**src/rtl/scan_decoder_pkg.sv**
```systemverilog
// Shared display definitions: index-width helper, select polarity codes and
// digit-rate prescale defaults for the 50 MHz board clock.
package scan_decoder_pkg;

    localparam int POL_ACTIVE_HIGH = 0;
    localparam int POL_ACTIVE_LOW  = 1;

    localparam int BOARD_CLK_HZ   = 50_000_000;
    localparam int PRESCALE_1KHZ  = BOARD_CLK_HZ / 1000;
    localparam int PRESCALE_500HZ = BOARD_CLK_HZ / 500;

    // Bits needed to hold 0..n-1, never less than one.
    function automatic int clog2(input int n);
        int r;
        r = 0;
        while ((1 << r) < n) r = r + 1;
        return (r < 1) ? 1 : r;
    endfunction

endpackage

```
**src/rtl/onehot_decoder.sv**
```systemverilog
// Combinational index-to-one-hot decoder with enable; no latency, no flow control.
// Out-of-range indices decode to all zeros.
module onehot_decoder
    import scan_decoder_pkg::*;
#(
    parameter int N = 8,
    localparam int SEL_W = clog2(N)
) (
    input  logic             en_i,
    input  logic [SEL_W-1:0] sel_i,
    output logic [N-1:0]     y_o
);

    always_comb begin
        y_o = '0;
        for (int i = 0; i < N; i++) begin
            y_o[i] = en_i && (sel_i == SEL_W'(i));
        end
    end

endmodule

```
**src/rtl/scan_decoder.sv**
```systemverilog
// Time-multiplexed digit-select scanner with per-slot blanking and direct override.
// All outputs registered one cycle after the cnt/idx state they describe.
module scan_decoder
    import scan_decoder_pkg::*;
#(
    parameter int N          = 8,
    parameter int PRESCALE   = PRESCALE_1KHZ,
    parameter int BLANK      = 2,
    parameter int ACTIVE_LOW = POL_ACTIVE_HIGH,
    localparam int SEL_W     = clog2(N)
) (
    input  logic             clk,
    input  logic             reset_n,
    input  logic             enable,
    input  logic             hold,
    input  logic             force_en,
    input  logic [SEL_W-1:0] force_sel,
    output logic [N-1:0]     Y,
    output logic [SEL_W-1:0] S,
    output logic             frame_start
);

    localparam int CNT_W = clog2(PRESCALE);
    localparam logic [N-1:0] Y_OFF = (ACTIVE_LOW != 0) ? {N{1'b1}} : {N{1'b0}};

    if (N < 2 || N > 32 || PRESCALE < 1 || BLANK < 0 || BLANK >= PRESCALE ||
        (ACTIVE_LOW != 0 && ACTIVE_LOW != 1)) begin : g_bad_params
        $fatal(1, "scan_decoder: illegal parameter combination");
    end

    logic [CNT_W-1:0] cnt_q, cnt_d, cnt_adv;
    logic [SEL_W-1:0] idx_q, idx_d, idx_adv;
    logic [N-1:0]     y_q, y_d;
    logic [SEL_W-1:0] s_q, s_d;
    logic             fs_q, fs_d;

    logic             last_cnt;
    logic             dec_en;
    logic [SEL_W-1:0] dec_sel;
    logic [N-1:0]     dec_y;

    assign last_cnt = (cnt_q == CNT_W'(PRESCALE - 1));
    assign cnt_adv  = last_cnt ? '0 : cnt_q + 1'b1;
    assign idx_adv  = !last_cnt ? idx_q :
                      (idx_q == SEL_W'(N - 1)) ? '0 : idx_q + 1'b1;

    // Override bypasses blanking; live scan is dark for the first BLANK cycles of a slot.
    assign dec_sel = force_en ? force_sel : idx_q;
    assign dec_en  = force_en || (int'(cnt_q) >= BLANK);

    onehot_decoder #(.N(N)) u_dec (
        .en_i  (dec_en),
        .sel_i (dec_sel),
        .y_o   (dec_y)
    );

    always_comb begin
        cnt_d = cnt_q;
        idx_d = idx_q;
        y_d   = y_q;
        s_d   = s_q;
        fs_d  = 1'b0;
        if (!enable) begin
            cnt_d = '0;
            idx_d = '0;
            y_d   = Y_OFF;
            s_d   = '0;
        end else if (force_en) begin
            if (!hold) begin
                cnt_d = cnt_adv;
                idx_d = idx_adv;
            end
            y_d = dec_y ^ Y_OFF;
            s_d = force_sel;
        end else if (!hold) begin
            cnt_d = cnt_adv;
            idx_d = idx_adv;
            y_d   = dec_y ^ Y_OFF;
            s_d   = idx_q;
            fs_d  = (cnt_q == '0) && (idx_q == '0);
        end
    end

    always_ff @(posedge clk) begin
        if (!reset_n) begin
            cnt_q <= '0;
            idx_q <= '0;
            y_q   <= Y_OFF;
            s_q   <= '0;
            fs_q  <= 1'b0;
        end else begin
            cnt_q <= cnt_d;
            idx_q <= idx_d;
            y_q   <= y_d;
            s_q   <= s_d;
            fs_q  <= fs_d;
        end
    end

    assign Y           = y_q;
    assign S           = s_q;
    assign frame_start = fs_q;

endmodule

```
**config.mk**
```make
export PLATFORM = asap7
export DESIGN_NAME = scan_decoder
export DESIGN_NICKNAME = d
export VERILOG_FILES = /design/src/rtl/scan_decoder_pkg.sv /design/src/rtl/onehot_decoder.sv /design/src/rtl/scan_decoder.sv
export SDC_FILE = /design/constraint.sdc
export NUM_CORES = 1
export LEC_CHECK = 0
export BUFFER_PORTS_ARGS = -buffer_cell BUFx2_ASAP7_75t_R
export CORE_MARGIN = 0.75
export CORE_UTILIZATION = 57
export CORNER = TC
export CTS_CLUSTER_SIZE = 10
export DETAILED_ROUTE_END_ITERATION = 10
export PLACE_DENSITY = 0.82
export SLEW_MARGIN = 5
export SYNTH_ARGS = -nofsm -noshare
export SYNTH_HDL_FRONTEND = slang
export SYNTH_HIERARCHICAL = 1
export SYNTH_MINIMUM_KEEP_SIZE = 0
export SYNTH_SLANG_ARGS = --single-unit
```
**constraint.sdc**
```tcl
# times in ps, capacitances in fF
create_clock -name clk -period 650 [get_ports clk]
set_input_delay 130 -clock clk [delete_from_list [all_inputs] [get_ports clk]]
set_output_delay 130 -clock clk [all_outputs]
set_load 2 [all_outputs]
```
==> results_dict.tcl, run 1 <==
set metrics [dict create \
    ioPinCount 20 \
    path_buf_inv 3 \
    cp-end-kind "flop" \
    critPathMaxStageDelay_ps 44 \
    rsz0062_at_grt "false" \
    clock_latency_ps 51 \
    gp_congestion 0.488 \
    drt_iter0_drc 23 \
    worstSetupStartpointType "primary input" \
    cts_tree "built" \
    p_sw_share_pct 24.8 \
    required_ps 697 \
    drt-vias-per-instance 6.81 \
    drv_cap 0 \
    numCtsBuffers 5 \
    yosys_warnings 33 \
    multi_input_area_um2 11.4 \
    critPathMostFrequentCell "INVx1" \
    dp_hpwl_um 279 \
    syn_nets 180 \
    drt-total-wl_um 386 \
    ir_drop_v 0.00117 \
    path_cells "BUFx2 -> INVx1 -> AND3x1 -> AND5x1 -> INVx1 -> AND4x2 -> OA211x2" \
    synth_cell_types 28 \
    criticalPathCategory "primary input to flop" \
    hold_violations 0 \
    ant_nets 0 \
    syn_inst 172 \
    combPwrFrac_pct 9.8 \
    setup_viol 0 \
    num_vias 1606 \
    seq_area_um2 9.04 \
    clock-sinks 31 \
    clkPwrFrac_pct 33.6 \
    die_h_um 7.73 \
    p_int_uw 76.5 \
    p_sw_uw 25.2 \
    p_seq_share_pct 56.5 \
    fillerInstances 201 \
    coreArea_um2 36.9 \
    syn_to_final_growth_pct 12.1 \
    path_clk_slew_ps 31 \
    p_total_uw 102 \
    tns_ps 0 \
    worstMarginPinSlew_ps 85.8 \
    hold_buffers 0 \
    htree_levels 2 \
    relSlewSlack_pct 73.2 \
    layout_common_cells "31 x DFFHQNx1, 25 x BUFx2, 21 x OR3x1, 19 x INVx1, 14 x OA211x2" \
    clockRootBuffer "BUFx2" \
    netlist_area_um2 22.1 \
    cts_resized 0 \
    layout_commonest_cell "DFFHQNx1" \
    status "finished, final reports clean" \
    cp_slowest_cell "AND5x1" \
    period_minus_slack_ps 308 \
    drive_gt1_share_pct 38.5 \
    grt_pass1_vias 1541 \
    grt_pass1_wl_um 642 \
    power_density_nw_per_um2 4110 \
    dieArea_um2 59.7 \
    drtPass1Iterations 3 \
    numPortBuffers 19 \
    wl_per_cell_um 1.64 \
    critPathTopFamily "simple AND/OR/NAND/NOR gates" \
    rows 22 \
    ys_ff_latch 31 \
    max_freq_ghz 3.25 \
    start_util_pct 59.9 \
    grt-ovfl-total 0 \
    grt_max_degree 24 \
    cp_max_fo 16 \
    final.setup_skew_ps 5.70 \
    grt_usage_pct 8.67 \
    fin_nets 199 \
    drc 0 \
    slew_violations 0 \
    final.period_utilization_pct 47.4 \
    p_leak_uw 0.0221 \
    holdCritPathClass "flop to flop" \
    cts_setup_buffers 0 \
    n_antenna_cell 0 \
    dieWidth_um 7.73 \
    synth_area_per_cell_um2 0.128 \
    crit_arrival_ps 355 \
    clk_path_buf_depth 2 \
    ys_seq_area_share_pct 40.9 \
]
==> power groups by stage <==
stage	clock (µW)	combinational, µW	sequential [µW]
floorplan	0	7.72	59.9
detailed placement	0	10.0	60.0
global route	35.8	10.5	57.5
CTS	34.1	10.0	57.5
global placement	0	9.82	60.0
finish	34.2	10.0	57.5
==> worst paths after layout <==
kind                                               end  slack, ps                   start  cells past startpoint
worst max-delay path                 Y[2]$_SDFFE_PN0P_        342                force_en                      7
worst min-delay path            cnt_q[13]$_SDFFE_PN0N_         55  cnt_q[13]$_SDFFE_PN0N_                      1
worst max register to register       Y[2]$_SDFFE_PN0P_        371   cnt_q[4]$_SDFFE_PN0N_                      6
worst min register to register  cnt_q[13]$_SDFFE_PN0N_         55  cnt_q[13]$_SDFFE_PN0N_                      1
==> synth_stat cells, drive strengths merged <==
master	number	area, µm²
AOI21	3	0.350
AND5	1	0.117
AND2	8	0.700
OR5	2	0.248
NOR3	1	0.160
NOR2	5	0.437
NAND2	5	0.437
OA21	2	0.204
AND4	11	1.21
XNOR2	1	0.160
OR3	21	1.84
OR2	5	0.437
DFFHQN	31	9.04
XOR2	2	0.321
OAI21	6	0.700
AND3	14	1.28
OR4	2	0.204
BUF	7	0.656
OA211	14	1.63
AO31	1	0.233
INV	22	1.02
AO21	8	0.700
==> logic make-up (layout without fill, tap and decap cells) <==
kind of cell / count (synthesis) / in the layout / share of synthesized area, %
and+or+nand+nor: 75 / 75 / 32.0
xor gates and xnor gates: 3 / 3 / 2.18
AOI/OAI and AO/OA: 34 / 34 / 17.3
buffers and inverters: 29 / 49 / 7.59
DFF: 31 / 31 / 40.9
==> metal layers <==
layer,vias to the layer above,GRT usage [%],wire length (µm)
M2,853,17.3,141
M5,0,2.56,9
M4,17,3.91,38
M1,644,-,-
M3,92,18.4,196
M7,-,0,0
M6,0,0,0
==> metrics by stage <==
stage | setup WS, ps | util (%) | hold slack [ps] | area (µm²) | std cells
2_1_floorplan | 351 | - | 54.4 | 22.1 | 172
3_3_place_gp | 298 | 65.3 | 55.9 | 24.1 | 228
4_1_cts | 345 | 67.2 | 55.9 | 24.8 | 236
3_5_place_dp | 290 | 65.3 | 56.6 | 24.1 | 228
6_report | 342 | 67.2 | 55.5 | 24.8 | 236
5_1_grt | 340 | 67.2 | 59.5 | 24.8 | 236
==> layout make-up <==
cell class | instances | share of cell area (%)
flip-flops and latches | 31 | 36.5
inverters | 22 | 4.12
repair buffers | 19 | 5.59
clock buffers | 8 | 2.71
well taps | 44 | 5.18
multi-input cells | 112 | 45.9
==> worst register-to-register path, delay by kind of cell (launching register included) <==
kind / cells / stage delay (ps)
buffers and inverters: 1 / 28
flip-flops: 1 / 76
AND/OR/NAND/NOR: 4 / 142
AO/OA/AOI/OAI: 1 / 31
==> registers in the layout, indices dropped and copies added (netlist names) <==
signal,cells
idx_q,3
S,3
frame_start,1
cnt_q,16
Y,8
(Power assumes the default switching activity.)
==> run 2: changes to the inputs <==
==> constraint.sdc (replaced) <==
# times in ps, capacitances in fF
create_clock -name clk -period 290 [get_ports clk]
set_input_delay 58 -clock clk [delete_from_list [all_inputs] [get_ports clk]]
set_output_delay 58 -clock clk [all_outputs]
set_load 2 [all_outputs]
==> run 2 against run 1 <==
  * Combinational power up 130%
  * Die area did not move
  * Worst hold slack got worse by 16 ps
  * Setup slack got worse by 330 ps
  * Largest power group unchanged
  * Final cell count grew 1.7%
==> results_dict.tcl, run 2 (synthesis results as in run 1) <==
set metrics [dict create \
    hold_violations 0 \
    final_area_um2 25.2 \
    p_sw_uw 54.3 \
    final.setup_skew_ps 4.77 \
    path_buf_inv 1 \
    gp_congestion 0.484 \
    path_cells "AND4x1 -> AND2x2 -> AND5x1 -> INVx1 -> AND4x2 -> OA211x2" \
    p_leak_uw 0.0229 \
    period_minus_slack_ps 275 \
    criticalPathCategory "flop to flop" \
    hold_ws_ps 39.9 \
    clock-sinks 31 \
    placed_area_um2 24.5 \
    cts_resized 0 \
    critPathTopFamily "simple AND/OR/NAND/NOR gates" \
    p_sw_share_pct 23.4 \
    rows 22 \
    drtPass1Iterations 3 \
    dieArea_um2 59.7 \
    cp_slowest_cell "DFFHQNx1" \
    drc 0 \
    wl_per_cell_um 1.63 \
    cp-end-kind "flop" \
    layout_common_cells "31 x DFFHQNx1, 26 x BUFx2, 21 x OR3x1, 19 x INVx1, 14 x OA211x2" \
    largest_reg_flops 16 \
    ioPinCount 20 \
    relSlewSlack_pct 72.6 \
    start_util_pct 59.9 \
    combPwrFrac_pct 10.1 \
    max_freq_ghz 3.64 \
    num_vias 1635 \
    grt-ovfl-total 0 \
    cts_setup_buffers 0 \
    p_int_uw 177 \
    drive_gt1_share_pct 39.8 \
    numCtsBuffers 5 \
    status "finished, final reports clean" \
    cts_tree "built" \
    required_ps 335 \
    grt_pass1_wl_um 669 \
    clockRootBuffer "BUFx2" \
    p_total_uw 232 \
    worstSetupStartpointType "flop" \
    r2r_end "Y[3]$_SDFFE_PN0P_" \
    clkPwrFrac_pct 34.3 \
    power_density_nw_per_um2 9200 \
    drt-total-wl_um 390 \
    numPortBuffers 19 \
    clk_path_buf_depth 2 \
    top_register "cnt_q" \
    critPathMaxStageDelay_ps 69 \
    dp_cells 232 \
    rrSetupSlack_ps 15 \
    crit_arrival_ps 319 \
    crit_start "cnt_q[11]$_SDFFE_PN0N_" \
    fillerInstances 195 \
    reg2reg_depth 6 \
    drt-vias-per-instance 6.81 \
    path_clk_slew_ps 29 \
    cp_max_fo 8 \
    cp.depth 6 \
    coreArea_um2 36.9 \
    setup_viol 0 \
    fin_nets 203 \
    dieWidth_um 7.73 \
    slew_violations 0 \
    grt_pass1_vias 1578 \
    p_seq_share_pct 55.6 \
    holdCritPathClass "primary input to flop" \
    grt_max_degree 24 \
    drv_cap 0 \
    critPathCapture "Y[3]$_SDFFE_PN0P_" \
    finalNonFillerCells 240 \
    clock_latency_ps 50 \
    n_antenna_cell 0 \
    ir_drop_v 0.00314 \
    rsz0062_at_grt "false" \
    syn_to_final_growth_pct 13.9 \
    final.period_utilization_pct 94.8 \
    layout_commonest_cell "DFFHQNx1" \
    drt_iter0_drc 26 \
    worstMarginPinSlew_ps 87.6 \
    hold_buffers 0 \
    grt_usage_pct 8.96 \
    tns_ps 0 \
    die_h_um 7.73 \
    htree_levels 2 \
    ant_nets 0 \
    r2r_start "cnt_q[11]$_SDFFE_PN0N_" \
    dp_hpwl_um 283 \
]
-- run 2: cell count changes in the layout (fill, tap and decap cells not counted), sizes merged --
cell | before | now
BUF | 27 | 31
-- run 2: worst min-delay path by stage --
stage / from / to / cells past startpoint
4_1_cts: hold / cnt_q[1]$_SDFFE_PN0N_ / 3
3_5_place_dp: idx_q[1]$_SDFFE_PN0P_ / idx_q[1]$_SDFFE_PN0P_ / 1
5_1_grt: hold / cnt_q[1]$_SDFFE_PN0N_ / 3
6_report: hold / cnt_q[1]$_SDFFE_PN0N_ / 3
3_3_place_gp: cnt_q[13]$_SDFFE_PN0N_ / cnt_q[13]$_SDFFE_PN0N_ / 1
2_1_floorplan: cnt_q[13]$_SDFFE_PN0N_ / cnt_q[13]$_SDFFE_PN0N_ / 1
-- run 2: through the flow --
step	setup WS (ps)	utilization, %
CTS	15.5	68.2
finish	15.1	68.2
detailed placement	22.1	66.3
global route	7.20	68.2
global placement	27.2	66.3
floorplan	35.2	-
-- run 2: power by group through the flow --
stage | registers, µW | clock network (µW) | logic [µW]
finish | 129 | 79.5 | 23.4
global route | 129 | 83.9 | 24.7
CTS | 129 | 79.9 | 23.4
detailed placement | 134 | 0 | 23.4
global placement | 134 | 0 | 22.8
floorplan | 134 | 0 | 17.3
-- run 2: tightest hold or removal path: stages --
cell and delay (ps):
BUFx2 22, OAI21x1 10, AND3x1 17
-- run 2: cell type report --
class / count / area, µm² / area share (%)
clock buffers: 8 / 0.714 / 2.84
inverters: 22 / 1.02 / 4.06
multi-input cells: 112 / 11.4 / 45.2
flip-flops and latches: 31 / 9.04 / 35.9
well taps: 44 / 1.28 / 5.10
repair buffers: 23 / 1.74 / 6.89
-- run 2: layer usage --
metal	vias up	track usage (%)	wire (µm)
M1	652	-	-
M2	887	19.9	160
M3	82	17.7	187
M4	14	3.13	29
M5	0	2.93	13
M6	0	0	0
M7	-	0	0
